==> src/rtl/elevator_pkg.sv <==
// elevator_pkg: floor labels, FSM states, direction constants and label-space helpers shared by the elevator blocks
package elevator_pkg;
  localparam logic [1:0] F1_DEF = 2'b00;
  localparam logic [1:0] F2_DEF = 2'b01;
  localparam logic [1:0] F3_DEF = 2'b10;
  localparam logic DIR_UP = 1'b1;
  localparam logic DIR_DN = 1'b0;
  typedef enum logic [1:0] {IDLE, MOVE, DOOR} state_t;
  function automatic logic [1:0] next_floor(input logic [1:0] cur, input logic up,
                                            input logic [1:0] f1, input logic [1:0] f2, input logic [1:0] f3);
    if (up) return cur == f1 ? f2 : cur == f2 ? f3 : cur;
    return cur == f3 ? f2 : cur == f2 ? f1 : cur;
  endfunction
  // One-hot floor position; also orders floors, so a numeric compare gives direction.
  function automatic logic [2:0] onehot(input logic [1:0] lbl,
                                        input logic [1:0] f1, input logic [1:0] f2, input logic [1:0] f3);
    return {lbl == f3, lbl == f2, lbl == f1};
  endfunction
endpackage

==> src/rtl/car_controller_call_register.sv <==
// call_register: request LED flops; a press at the stopped car's floor is absorbed and clear beats set
module call_register
  import elevator_pkg::*;
#(
  parameter logic [1:0] LABEL_F1 = F1_DEF,
  parameter logic [1:0] LABEL_F2 = F2_DEF,
  parameter logic [1:0] LABEL_F3 = F3_DEF
) (
  input  logic       clk,
  input  logic       rst,
  input  logic [2:0] btn,
  input  logic [1:0] floor,
  input  logic       stopped,
  input  logic [2:0] clr,
  output logic [2:0] led
);
  logic [2:0] here;
  assign here = stopped ? onehot(floor, LABEL_F1, LABEL_F2, LABEL_F3) : 3'b000;
  always_ff @(posedge clk)
    led <= rst ? 3'b000 : (led | (btn & ~here)) & ~clr;
endmodule

==> src/rtl/car_controller.sv <==
// car_controller: car FSM (IDLE/MOVE/DOOR) with travel counter, door timer and latched target.
// Optional ELEVATOR_ESTOP_EN adds an estop input that freezes travel, departure and the door timer.
module car_controller
  import elevator_pkg::*;
#(
  parameter logic [1:0] LABEL_F1 = F1_DEF,
  parameter logic [1:0] LABEL_F2 = F2_DEF,
  parameter logic [1:0] LABEL_F3 = F3_DEF,
  parameter int TRAVEL_CYCLES = 4,
  parameter int DOOR_CYCLES = 3
) (
  input  logic       clk,
  input  logic       rst,
  input  logic       btn1,
  input  logic       btn2,
  input  logic       btn3,
`ifdef ELEVATOR_ESTOP_EN
  input  logic       estop,
`endif
  input  logic [1:0] gf,
  output logic [1:0] floor,
  output logic       led1,
  output logic       led2,
  output logic       led3,
  output logic       moving,
  output logic       door_open
);
  localparam int TW = $clog2(TRAVEL_CYCLES);
  localparam int DW = $clog2(DOOR_CYCLES + 1);
  state_t state, state_n;
  logic [TW-1:0] cnt, cnt_n;
  logic [DW-1:0] dcnt, dcnt_n;
  logic [1:0] tgt, tgt_n, floor_n, step;
  logic [2:0] led, clr, at;
  logic up, up_n, hold, gf_ok, here, go, serve, tick, arrive;
`ifdef ELEVATOR_ESTOP_EN
  assign hold = estop;
`else
  assign hold = 1'b0;
`endif
  assign {led3, led2, led1} = led;
  assign at = onehot(floor, LABEL_F1, LABEL_F2, LABEL_F3);
  assign gf_ok = |onehot(gf, LABEL_F1, LABEL_F2, LABEL_F3);
  assign here = state != MOVE && |({btn3, btn2, btn1} & at);
  assign go = gf_ok && gf != floor && |led && !hold;
  assign serve = gf == floor && |(led & at);
  assign step = next_floor(floor, up, LABEL_F1, LABEL_F2, LABEL_F3);
  assign tick = state == MOVE && !hold && cnt == TW'(TRAVEL_CYCLES - 1);
  assign arrive = tick && step == tgt;
  assign moving = state == MOVE && !hold;
  assign door_open = state == DOOR;
  // Every DOOR entry clears the LED of the floor the door opens on.
  assign clr = arrive ? onehot(step, LABEL_F1, LABEL_F2, LABEL_F3) :
               (state == IDLE && (here || serve)) ? at : 3'b000;
  call_register #(.LABEL_F1(LABEL_F1), .LABEL_F2(LABEL_F2), .LABEL_F3(LABEL_F3)) u_calls (
    .clk    (clk),
    .rst    (rst),
    .btn    ({btn3, btn2, btn1}),
    .floor  (floor),
    .stopped(state != MOVE),
    .clr    (clr),
    .led    (led)
  );
  always_comb begin
    state_n = state;
    cnt_n = cnt;
    dcnt_n = dcnt;
    tgt_n = tgt;
    up_n = up;
    floor_n = floor;
    if (state == IDLE) begin
      if (here || serve) begin
        state_n = DOOR;
        dcnt_n = '0;
      end else if (go) begin
        state_n = MOVE;
        cnt_n = '0;
        tgt_n = gf;
        up_n = onehot(gf, LABEL_F1, LABEL_F2, LABEL_F3) > at ? DIR_UP : DIR_DN;
      end
    end else if (state == MOVE) begin
      if (!hold) cnt_n = tick ? '0 : cnt + 1'b1;
      if (tick) floor_n = step;
      if (arrive) begin
        state_n = DOOR;
        dcnt_n = '0;
      end
    end else begin
      if (here) dcnt_n = '0;
      else if (!hold) begin
        dcnt_n = dcnt == DW'(DOOR_CYCLES - 1) ? '0 : dcnt + 1'b1;
        state_n = dcnt == DW'(DOOR_CYCLES - 1) ? IDLE : DOOR;
      end
    end
  end
  always_ff @(posedge clk)
    if (rst) begin
      state <= IDLE;
      cnt <= '0;
      dcnt <= '0;
      tgt <= LABEL_F1;
      up <= DIR_UP;
      floor <= LABEL_F1;
    end else begin
      state <= state_n;
      cnt <= cnt_n;
      dcnt <= dcnt_n;
      tgt <= tgt_n;
      up <= up_n;
      floor <= floor_n;
    end
endmodule

==> config.mk <==
export PLATFORM = ihp-sg13g2
export DESIGN_NAME = car_controller
export DESIGN_NICKNAME = d
export VERILOG_FILES = /design/src/rtl/elevator_pkg.sv /design/src/rtl/car_controller_call_register.sv /design/src/rtl/car_controller.sv
export SDC_FILE = /design/constraint.sdc
export NUM_CORES = 1
export LEC_CHECK = 0
export BUFFER_PORTS_ARGS = -buffer_cell sg13g2_buf_4
export CAP_MARGIN = 20
export CORE_MARGIN = 24
export CORE_UTILIZATION = 35
export DETAILED_ROUTE_END_ITERATION = 8
export GPL_ROUTABILITY_DRIVEN = 0
export HOLD_SLACK_MARGIN = 0.15
export PLACE_DENSITY = 0.61
export SLEW_MARGIN = 20
export SYNTH_ARGS = -nofsm -noshare
export SYNTH_HDL_FRONTEND = slang
export SYNTH_SLANG_ARGS = --single-unit
==> constraint.sdc <==
create_clock -name clk -period 1.05 [get_ports clk]
set_input_delay 0.21 -clock clk [delete_from_list [all_inputs] [get_ports clk]]
set_output_delay 0.21 -clock clk [all_outputs]
set_load 0.01 [all_outputs]
### Yosys cells after proc, flatten, opt, wreduce, memory -nomap -nowiden

Cells that the tools add are included.

* memories kept: 0
* bits in read-only memories: 0
* input bits: 7
* latch bits: 0
* output and inout bits: 7
* bits in writable memories: 0
* register bits after elaboration: 14
* word-level logic and storage cells: 90

* magnitude comparators: 1
* shifts and indexed selects: 0
* div/mod/pow operators: 0
* multiplexer cells: 29
* equality and inequality tests: 20
* bitwise logic cells: 9
* multipliers: 0
* $add $sub $neg: 2
* reductions and logical operators: 22

Operators with widths (number)
* 2-to-1 mux 2 bit: 24
* bitwise AND 3 bit: 4
* == test 2 bit, second input constant: 6
* AND reduction 3 bit: 4
* OR reduction 3 bit: 4
* 2-to-1 mux 3 bit: 3
* == test 2 x 1 -> 1 bit, second input constant: 4
* zero test 2 bit: 4
* logical AND 1 bit: 7
* != test 3 x 2 -> 1 bit, second input constant: 2
* inverter 3 bit: 2
* adder 2 x 1 -> 2 bit, second input constant: 2
* == test 2 bit: 2
* != test 2 x 1 -> 1 bit, second input constant: 2
* != test 2 bit, second input constant: 2
* greater-than comparator 3 bit: 1
* != test 3 x 1 -> 1 bit, second input constant: 1
* bitwise OR 3 bit: 1
* 2-to-1 mux 1 bit: 2
* != test 2 bit: 1
* inverter 1 bit: 2
* AND reduction 2 bit: 1
* nonzero test 2 bit: 1
* logical OR 1 bit: 1

### Depth between registers and ports, before layout

Gate-level depths: netlist of the first run.

* depth in word-level cells: 10
* depth in mapped cells: 6
* gate-level depth less buffers: 6

### Cells and area by module

Synthesis of the first run repeated with hierarchy kept, for this count alone.

* cells, all modules: 130
* area, all modules: 1839.7 µm²

Modules (own cells, without submodules)
* car_controller: cells an instance 109, times used 1, area an instance 1540.4 µm², sequential area each 538.9 µm²
* call_register: cells an instance 21, times used 1, area an instance 299.4 µm², sequential area each 147.0 µm²

### Worst setup path after synthesis of the first run

OpenSTA, ideal clock, no wires.

* path type: register -> register
* start: register floor[0]
* end: register tgt[0]
* path slack: -61 ps
* setup time: 124 ps
* buffers on the path: 0
* clock period less this slack: 1111 ps
* arrival time: 986 ps
* stages on the path, launching flop included: 6
* cell sequence: dfrbpq_1 mux2_1 a221oi_1 nand2_2 mux2_2 nor2b_1

* word-level cells in the longest chain between the ends: 7
* elaborated cells between the ends (all ways): 16
* those cells by class: eq/ne: 4; bitwise: 3; reduce/logical: 9

Ends and longest elaborated chain
* from (decl): RTL line car_controller.sv:21 `output logic [1:0] floor,`
* from (signal assigned): RTL line car_controller.sv:110 `floor <= floor_n;`
* == test 2 x 1 -> 1 bit (tied with other cells): RTL line elevator_pkg.sv:17 `return {lbl == f3, lbl == f2, lbl == f1};`
* bitwise AND 3 bit, on equally long branches: RTL line car_controller.sv:44, car_controller.sv:46
* OR reduction 3 bit, on equally long branches: RTL line car_controller.sv:44, car_controller.sv:46
* logical AND 1 bit, on equally long branches: RTL line car_controller.sv:44, car_controller.sv:46
* logical OR 1 bit: RTL line car_controller.sv:72 `if (here || serve) begin`
* inverter 1 bit (no line)
* AND reduction 3 bit (no line) (*)
* to (signal assigned): RTL line car_controller.sv:108 `tgt <= tgt_n;`
* to (decl): RTL line car_controller.sv:33 `logic [1:0] tgt, tgt_n, floor_n, step;`

Every way passes the cells marked *; elsewhere a longest branch is shown, timed or not.
A chain may end at the register's enable or synchronous reset.

### Final worst setup path of the first run

* start: register floor[0]
* end: register tgt[1]

The elaborated chain is that of the path after synthesis.

==> results.tsv, run 1 <==
stage	metric	value	unit
final_layout	ratio of cells with drive above 1 in the final layout	20.22	%
sta	post-layout min period	1.145	ns
global_route	total track usage	3.603	%
detailed_routing	DRC	0	
critical_path	R2R Setup Slk	-0.1	ns
floorplan	Die Wd	117.8	microns
power_and_ir_drop	sequential share of power	59.7	%
critical_path	endpoint class of the critical path	register	
power_and_ir_drop	Clk network pwr share	17.2	%
global_route	first-pass GRT wire length	5616	microns
detailed_routing	routed wire length	3549	microns
detailed_routing	DRT Pass-1 Iters	4	
power_and_ir_drop	Pwr Density	573.6	nW/um^2
sta	Least-Margin Pin Slew	0.2441	ns
power_and_ir_drop	Net Switching	298.8	uW
hold_path	Hold Path Depth	2	
floorplan	die area	13880	sq um
clock_tree	Post-CTS Hold Fix Bufs	0	
hold_path	hold path start	rst	
placement	DP Worst Slack	-0.09366	ns
synth	cells after synthesis	114	
flow_run	number of max-cap violations	0	
floorplan	Die H	117.8	microns
sta	max_slew headroom	90.27	%
synth	Synth Cell Area	1706	sq um
critical_path	CP Cell Sequence	mux2_1 -> a221oi_1 -> nand2_2 -> mux2_2 -> nor2b_1	
critical_path	reg-to-reg endpoint	tgt[1]	
sta	setup violators final	11	
sta	unrepaired setup endpoints after global routing	yes	
floorplan	Tap Count	0	
power_and_ir_drop	Leak	0.1432	uW
detailed_routing	WL per Instance	19.39	microns
critical_path	CP arrival	1.20	ns
final_layout	Design Area, Final	2348	sq um
critical_path	crit-path max cell delay	0.24	ns
clock_tree	htree depth	1	
synth	Synth Area per Inst	14.96	sq um
sta	Clock Skews	0.001481	ns
critical_path	CP startpoint kind	register	
detailed_routing	violation count after the first detailed-routing iteration	71	
synth	count of cell types in the netlist	28	
sta	final setup margin	-0.09530	ns
synth	Yosys Warn Count	1	
hold_path	Hold Crit Class	in2reg	
placement	Port Buffer Count	13	
sta	Max Clk Rate	873.1	MHz
final_layout	total inserted antenna cells	0	
detailed_routing	number of routed nets with antenna violations	0	
sta	max-fanout violation count	0	
clock_tree	CTS max path bufs	2	
floorplan	Core Box Area	4473	sq um
global_route	vias in the first global route	958	
critical_path	CP startpoint	floor[0]	
critical_path	WS Path Type	reg2reg	
clock_tree	clock root buffer	buf_4	
power_and_ir_drop	combinational group share of total power	23.1	%
power_and_ir_drop	sw frac	22.19	%
critical_path	Reg2Reg Depth	5	
final_layout	Synth-to-Final Area Change	37.66	%
placement	Post-DP Area	2188	sq um
sta	Fin. Hold Viols	0	
power_and_ir_drop	VDD IR max	4668	uV
status	status	finished, violations left	
critical_path	crit path max-delay cell type	a221oi_1	
sta	Hold WS	0.1818	ns
global_route	antenna violations before repair	0	
synth	flops & latches, synth	14	
clock_tree	Sink Count	14	
synth	sequential share of the synthesized area	40.22	%
clock_tree	CTS tree	done	
floorplan	# rows	17	
clock_tree	worst-skew pair later-pin latency	0.18	ns
sta	final max-slew violation count	0	
synth	ys flop type	dfrbpq_1	
power_and_ir_drop	Internal	1048	uW
critical_path	Critical Path RT	1.11	ns
hold_path	Hold Path End	floor[0]	
critical_path	CP Max Fanout	4	
floorplan	IO Count	14	
clock_tree	CTS clk-pin slew, worst paths	0.05	ns
detailed_routing	vias per inst	5.634	
floorplan	initial core utilization	38.13	%
sta	crit share post-route	109.1	%
status	failing checks	negative setup slack	
final_layout	Final Net Count	191	
placement	HPWL Detailed	2807	microns
clock_tree	cts bufs inserted	3	
critical_path	worst flop-to-flop path startpoint	floor[0]	
detailed_routing	Vias	1031	
global_route	GRT overflow	0	
global_route	largest net degree at the start of global routing	9	
metrics by stage:
stage               std cells  power (uW)  setup TNS, ns  util (%)
floorplan                 127       977.5      -0.006201         -
global placement          169        1098        -0.7488     48.92
detailed placement        169        1106        -0.7545     48.92
CTS                       176        1347        -0.5823     50.91
global route              183        1409         -1.503     52.49
finish                    183        1347        -0.6909     52.49
power groups by stage:
| stage | Combinational (uW) | Sequential (uW) | Clock [uW] |
|---|---|---|---|
| final | 311 | 804 | 232 |
| after detailed placement | 294 | 811 | 0 |
| after global routing | 342 | 808 | 260 |
| after CTS | 303 | 801 | 243 |
| after floorplan | 163 | 815 | 0 |
| after global placement | 288 | 810 | 0 |
timing repair:
action,4_1_cts,5_1_grt
pin swaps,13,7
setup buffers,3,8
gates resized for setup,3,6
setup endpoints to repair,12,15
cells in the final DEF (no fill, tap or decap), drive strengths merged, types with 5 or more instances in the layout:
master	n
a21oi	13
a221oi	6
buf	59
dfrbpq	14
inv	9
mux2	5
nand2	6
nand3	5
nor2	7
nor2b	8
nor3	7
o21ai	9
or2	6
tiehi	14
registers in the layout, summed over array words and instances, names as in the netlist:
register and cells:
u_calls.led 3, cnt 2, dcnt 2, floor 2, state 2, tgt 2
up 1
Yosys cell counts (2+ instances only):
cell type | instances | share of area, %
mux2_1 | 3 | 3.2
mux2_2 | 2 | 2.3
nand3_1 | 5 | 2.7
a21oi_1 | 13 | 6.9
nor3_1 | 7 | 3.7
o21ai_1 | 9 | 4.8
nand2b_1 | 2 | 1.1
a22oi_1 | 3 | 1.9
or3_1 | 2 | 1.5
nor2b_1 | 6 | 3.2
inv_1 | 8 | 2.6
a221oi_1 | 6 | 5.1
a21o_1 | 2 | 1.5
buf_8 | 2 | 2.8
or2_1 | 6 | 3.2
nor2_1 | 7 | 3.0
nand2_1 | 5 | 2.1
nor2b_2 | 2 | 1.5
xnor2_1 | 2 | 1.7
dfrbpq_1 | 14 | 40
cells by family after synthesis:
| kind of cell | Yosys count | share of synthesized area (%) |
|---|---|---|
| AO/OA/AOI/OAI | 33 | 20.21 |
| flip-flops | 14 | 40.22 |
| multiplexers | 5 | 5.532 |
| XOR/XNOR | 3 | 2.553 |
| AND/OR/NAND/NOR | 46 | 24.90 |
| buffers and inverters | 12 | 6.171 |
| other | 1 | 0.4256 |
critical path, delay by kind of cell, from the launching register on:
family	cells	cell delay, ns
AO/OA/AOI/OAI	1	0.24
flip-flops	1	0.21
multiplexers	2	0.35
AND/OR/NAND/NOR	2	0.23
routing by layer:
| metal | vias up | global-route usage [%] | wire, microns |
|---|---|---|---|
| Metal1 | 543 | - | - |
| Metal2 | 457 | 8.929 | 1819 |
| Metal3 | 31 | 5.834 | 1588 |
| Metal4 | 0 | 0 | 141 |
| Metal5 | - | 0 | 0 |
layout make-up:
cell class,count,area [sq um]
clock buffers,4,50.80
fillers,267,2125
inverters,9,50.80
multi-input cells,87,936.2
flip-flops and latches,14,691.3
tie cells,14,101.6
repair buffers,55,517.1
worst max-delay path by stage:
stage                         end  slack [ns]
after floorplan           dcnt[0]      -0.003
after CTS                  tgt[1]       -0.08
after global placement     tgt[1]       -0.07
after detailed placement  dcnt[1]       -0.09
final                      tgt[1]        -0.1
after global routing       tgt[1]       -0.17
Power figures use the tool's default switching activity.
==> run 2: changes to the inputs <==
==> constraint.sdc (replaced) <==
create_clock -name clk -period 1.05 [get_ports clk]
set_input_delay 0.0525 -clock clk [delete_from_list [all_inputs] [get_ports clk]]
set_output_delay 0.0525 -clock clk [all_outputs]
set_load 0.01 [all_outputs]
==> results.tsv, run 2 (synthesis results as in run 1) <==
stage	metric	value	unit	change
detailed_routing	vias per inst	5.645		+0.19%
floorplan	Die Wd	117.8	microns	unchanged
clock_tree	CTS clk-pin slew, worst paths	0.05	ns	about the same
power_and_ir_drop	Leak	0.1409	uW	-1.6%
floorplan	Tap Count	0		unchanged
power_and_ir_drop	Pwr Density	565.6	nW/um^2	-1.4%
sta	final setup TNS	-0.5304	ns	+0.1605 ns
global_route	first-pass GRT wire length	5608	microns	-0.14%
sta	setup violators final	10		-1
placement	HPWL Detailed	2696	microns	-4.0%
final_layout	commonest non-fill, non-tap cells in the layout	buf_1, buf_4, tiehi		
placement	Post-DP Area	2157	sq um	-1.4%
clock_tree	Sink Count	14		unchanged
sta	Least-Margin Pin Slew	0.1890	ns	-0.05511 ns
floorplan	die area	13880	sq um	unchanged
sta	Fin. Hold Viols	0		unchanged
sta	post-layout min period	1.143	ns	-0.002553 ns
detailed_routing	Vias	1033		+0.19%
status	status	finished, violations left		
global_route	Metal3 GRT Util	6.040	%	+0.21 points
floorplan	IO Count	14		unchanged
final_layout	Synth-to-Final Area Change	40.85	%	
sta	crit share post-route	108.8	%	-0.24 points
floorplan	Core Box Area	4473	sq um	unchanged
final_layout	Design Area, Final	2402	sq um	+2.3%
global_route	vias in the first global route	1002		+4.6%
global_route	GRT overflow	0		unchanged
detailed_routing	DRC	0		unchanged
sta	unrepaired setup endpoints after global routing	yes		
detailed_routing	violation count after the first detailed-routing iteration	93		+31%
global_route	most used routing layer	Metal2		
placement	DP Worst Slack	-0.07444	ns	+0.01921 ns
final_layout	register with the most flip-flops	u_calls.led		
final_layout	commonest non-fill, non-tap cell in the layout	buf_1		
flow_run	number of max-cap violations	0		unchanged
critical_path	endpoint class of the critical path	register		
final_layout	total inserted antenna cells	0		unchanged
clock_tree	htree depth	1		unchanged
detailed_routing	DRT Pass-1 Iters	4		unchanged
final_layout	Final Net Count	191		unchanged
clock_tree	worst-skew pair later-pin latency	0.17	ns	about the same
status	failing checks	negative setup slack		
placement	Port Buffer Count	13		unchanged
detailed_routing	WL per Instance	19.37	microns	-0.11%
sta	Hold WS	0.1868	ns	+0.004992 ns
detailed_routing	routed wire length	3545	microns	-0.11%
global_route	largest net degree at the start of global routing	9		unchanged
critical_path	CP startpoint kind	register		
final_layout	ratio of cells with drive above 1 in the final layout	22.95	%	+2.7 points
floorplan	# rows	17		unchanged
global_route	total track usage	3.442	%	-0.16 points
global_route	antenna violations before repair	0		unchanged
clock_tree	clock root buffer	buf_4		
clock_tree	CTS tree	done		
floorplan	initial core utilization	38.13	%	unchanged
clock_tree	CTS max path bufs	2		unchanged
sta	final max-slew violation count	0		unchanged
detailed_routing	number of routed nets with antenna violations	0		unchanged
power_and_ir_drop	VDD IR max	6515	uV	+40%
global_route	Metal4 Use GR	0	%	unchanged
sta	max-fanout violation count	0		unchanged
global_route	Metal2 global-route usage	7.922	%	-1.0 points
sta	final setup margin	-0.09275	ns	+0.002553 ns
final_layout	number of flip-flops in the largest register	3		unchanged
critical_path	CP Max Fanout	4		unchanged
clock_tree	cts bufs inserted	3		unchanged
critical_path	CP arrival	1.20	ns	about the same
sta	Clock Skews	0.0004862	ns	-0.0009951 ns
critical_path	Critical Path RT	1.10	ns	about the same
sta	max_slew headroom	92.46	%	+2.2 points
hold_path	Hold Crit Class	in2reg		
sta	Max Clk Rate	875.1	MHz	+0.22%
floorplan	Die H	117.8	microns	unchanged
critical_path	WS Path Type	reg2reg		
run 2: changes by cell type in the layout (fill, tap and decap cells not counted), sizes merged:
| cell | before | now |
|---|---|---|
| buf | 59 | 55 |
| dlygate4sd3 | 0 | 4 |
run 2: cell type report:
cell class,count,area (sq um)
clock buffer,4,50.80
inverter,9,50.80
multi-input combinational,87,943.5
fill,274,2070
sequential,14,691.3
timing repair buffer,55,564.3
tie,14,101.6
run 2: layer usage:
layer	wire, microns	share of wire (%)
Metal5	0	0
Metal4	97	2.7
Metal3	1666	47
Metal2	1781	50
run 2: worst max-delay path, stage by stage (launching register included):
cell and delay (ns):
dfrbpq_2 0.21, mux2_1 0.17, a221oi_1 0.16, buf_2 0.12, nand2_2 0.09, mux2_2 0.17
nor2b_2 0.09
run 2: worst paths after layout:
kind	slack, ns	end	start	depth (start not counted)
max	-0.09	tgt[1]	floor[0]	6
min	0.19	tgt[1]	gf[1]	3
max reg2reg	-0.09	tgt[1]	floor[0]	6
min reg2reg	0.36	cnt[1]	state[0]	2
run 2: power breakdown:
part / internal, uW / switching [uW]
clock: 116 / 111
sequential: 777 / 27.8
combinational: 169 / 157
run 2: repair_timing:
action,in CTS,in global routing
setup buffers,3,8
endpoints found under the hold margin,6,0
setup endpoints to repair,12,14
pin swaps,9,13
resized for setup,6,4
hold buffers,4,0
run 2: through the flow:
stage	std cells	power, uW	utilization [%]
after floorplan	127	977.5	-
after global placement	164	1100	48.24
after detailed placement	164	1101	48.24
after CTS	175	1348	51.97
after global routing	183	1422	53.71
final	183	1359	53.71
==> run 3: changes to the inputs <==
RECOVER_POWER = 25   (was unset)
==> results.tsv, run 3 (synthesis results as in run 1) <==
stage	metric	value	unit	change
status	status	finished, violations left		
status	failing checks	negative setup slack		
final_layout	Final Net Count	191		unchanged
floorplan	IO Count	14		unchanged
critical_path	CP Cell Sequence	mux2_1 -> a221oi_1 -> buf_2 -> nand2_2 -> mux2_2 -> nor2b_2		
global_route	Metal2 global-route usage	7.922	%	unchanged
placement	DP Worst Slack	-0.07444	ns	unchanged
detailed_routing	Vias	1036		+0.29%
sta	Max Clk Rate	875.1	MHz	about the same
power_and_ir_drop	Leak	0.1409	uW	about the same
global_route	most used routing layer	Metal2		
critical_path	Reg2Reg Depth	6		unchanged
global_route	Metal3 GRT Util	6.040	%	unchanged
global_route	largest net degree at the start of global routing	9		unchanged
detailed_routing	routed wire length	3545	microns	unchanged
global_route	vias in the first global route	1002		unchanged
final_layout	register with the most flip-flops	u_calls.led		
critical_path	CP arrival	1.20	ns	about the same
critical_path	endpoint class of the critical path	register		
final_layout	ratio of cells with drive above 1 in the final layout	21.86	%	-1.1 points
global_route	first-pass GRT wire length	5608	microns	unchanged
clock_tree	worst-skew pair later-pin latency	0.17	ns	about the same
clock_tree	htree depth	1		unchanged
sta	Least-Margin Pin Slew	0.1890	ns	unchanged
critical_path	CP startpoint	floor[0]		
floorplan	initial core utilization	38.13	%	unchanged
global_route	antenna violations before repair	0		unchanged
sta	crit share post-route	108.8	%	about the same
clock_tree	clock root buffer	buf_4		
critical_path	crit-path max cell delay	0.21	ns	about the same
critical_path	worst flop-to-flop path startpoint	floor[0]		
final_layout	post-layout util	53.55	%	-0.16 points
sta	final max-slew violation count	0		unchanged
clock_tree	CTS max path bufs	2		unchanged
final_layout	final cell count without fillers	183		unchanged
sta	post-layout min period	1.143	ns	-0.00005120 ns
final_layout	total inserted antenna cells	0		unchanged
sta	Fin. Hold Viols	0		unchanged
final_layout	Synth-to-Final Area Change	40.43	%	
critical_path	WS Path Type	reg2reg		
sta	setup violators final	10		unchanged
global_route	GRT overflow	0		unchanged
sta	max-fanout violation count	0		unchanged
final_layout	commonest non-fill, non-tap cell in the layout	buf_1		
floorplan	Die Wd	117.8	microns	unchanged
floorplan	Tap Count	0		unchanged
global_route	total track usage	3.442	%	unchanged
detailed_routing	DRT Pass-1 Iters	4		unchanged
clock_tree	CTS clk-pin slew, worst paths	0.05	ns	about the same
placement	Port Buffer Count	13		unchanged
clock_tree	Sink Count	14		unchanged
sta	final setup margin	-0.09270	ns	+0.00005120 ns
clock_tree	cts bufs inserted	3		unchanged
sta	max_slew headroom	92.46	%	unchanged
placement	HPWL Detailed	2696	microns	unchanged
critical_path	CP Capture Point	tgt[1]		
floorplan	Die H	117.8	microns	unchanged
floorplan	Core Box Area	4473	sq um	unchanged
final_layout	number of flip-flops in the largest register	3		unchanged
power_and_ir_drop	VDD IR max	6514	uV	about the same
flow_run	number of max-cap violations	0		unchanged
clock_tree	CTS tree	done		
detailed_routing	WL per Instance	19.37	microns	unchanged
critical_path	Critical Path RT	1.10	ns	about the same
floorplan	die area	13880	sq um	unchanged
final_layout	commonest non-fill, non-tap cells in the layout	buf_1, buf_4, tiehi		
detailed_routing	DRC	0		unchanged
detailed_routing	vias per inst	5.661		+0.29%
hold_path	Hold Crit Class	in2reg		
sta	unrepaired setup endpoints after global routing	yes		
sta	Hold WS	0.1868	ns	unchanged
floorplan	# rows	17		unchanged
final_layout	fill cell count	275		+0.36%
global_route	Metal4 Use GR	0	%	unchanged
critical_path	crit path max-delay cell type	dfrbpq_2		
placement	placed cells	164		unchanged
critical_path	reg-to-reg endpoint	tgt[1]		
critical_path	R2R Setup Slk	-0.09	ns	about the same
power_and_ir_drop	Power Total	1358	uW	about the same
sta	Clock Skews	0.001405	ns	+0.0009188 ns
power_and_ir_drop	Pwr Density	567.0	nW/um^2	+0.25%
detailed_routing	violation count after the first detailed-routing iteration	92		-1.1%
critical_path	CP Max Fanout	4		unchanged
critical_path	CP startpoint kind	register		
detailed_routing	number of routed nets with antenna violations	0		unchanged
-- run 3: changes by cell type in the layout (fill, tap and decap cells not counted), sizes merged --
cell         delta
buf             -1
dlygate4sd2     +1
-- run 3: layer usage --
metal	vias up	wire length, microns
Metal5	-	0
Metal4	0	96
Metal3	25	1662
Metal2	472	1786
Metal1	539	-
-- run 3: how the worst min path moves through the flow --
stage	startpoint	endpoint	slack (ns)	depth (start not counted)
4_1_cts	gf[0]	tgt[0]	0.18	3
3_3_place_gp	rst	floor[0]	0.22	2
5_1_grt	gf[0]	tgt[0]	0.18	3
6_report	gf[1]	tgt[1]	0.19	3
2_1_floorplan	rst	up	0.16	1
3_5_place_dp	rst	floor[0]	0.22	2
-- run 3: cell type report --
class	instances	area [sq um]	share of cell area (%)
inverter	9	50.80	2.121
tie	14	101.6	4.242
timing repair buffer	55	557.0	23.26
sequential	14	691.3	28.86
multi-input combinational	87	943.5	39.39
clock buffer	4	50.80	2.121
-- run 3: report_power, final --
part           total [uW]  internal, uW  switching, uW
clock network         229           116            113
registers             804           777           27.4
logic                 324           167            157
total                1360          1060            297
-- run 3: what timing repair did --
item,4_1_cts,5_1_grt
pin swaps,9,13
setup buffers,3,8
gates resized for setup,6,4
hold endpoints to repair,6,0
hold buffers,4,0
setup endpoints to repair,12,14
-- run 3: worst max-delay path: cells and delay by family (launching register included) --
kind            cells  cell delay, ns
flops               1            0.21
mux                 2            0.34
compound gates      1            0.16
simple gates        2            0.18
buf+inv             1            0.12
-- run 3: stage by stage --
stage	instance area [sq um]	TNS, ns
2_1_floorplan	1804	-0.006201
3_3_place_gp	2157	-0.3252
3_5_place_dp	2157	-0.4565
4_1_cts	2324	-0.5554
5_1_grt	2395	-1.368
6_report	2395	-0.5311
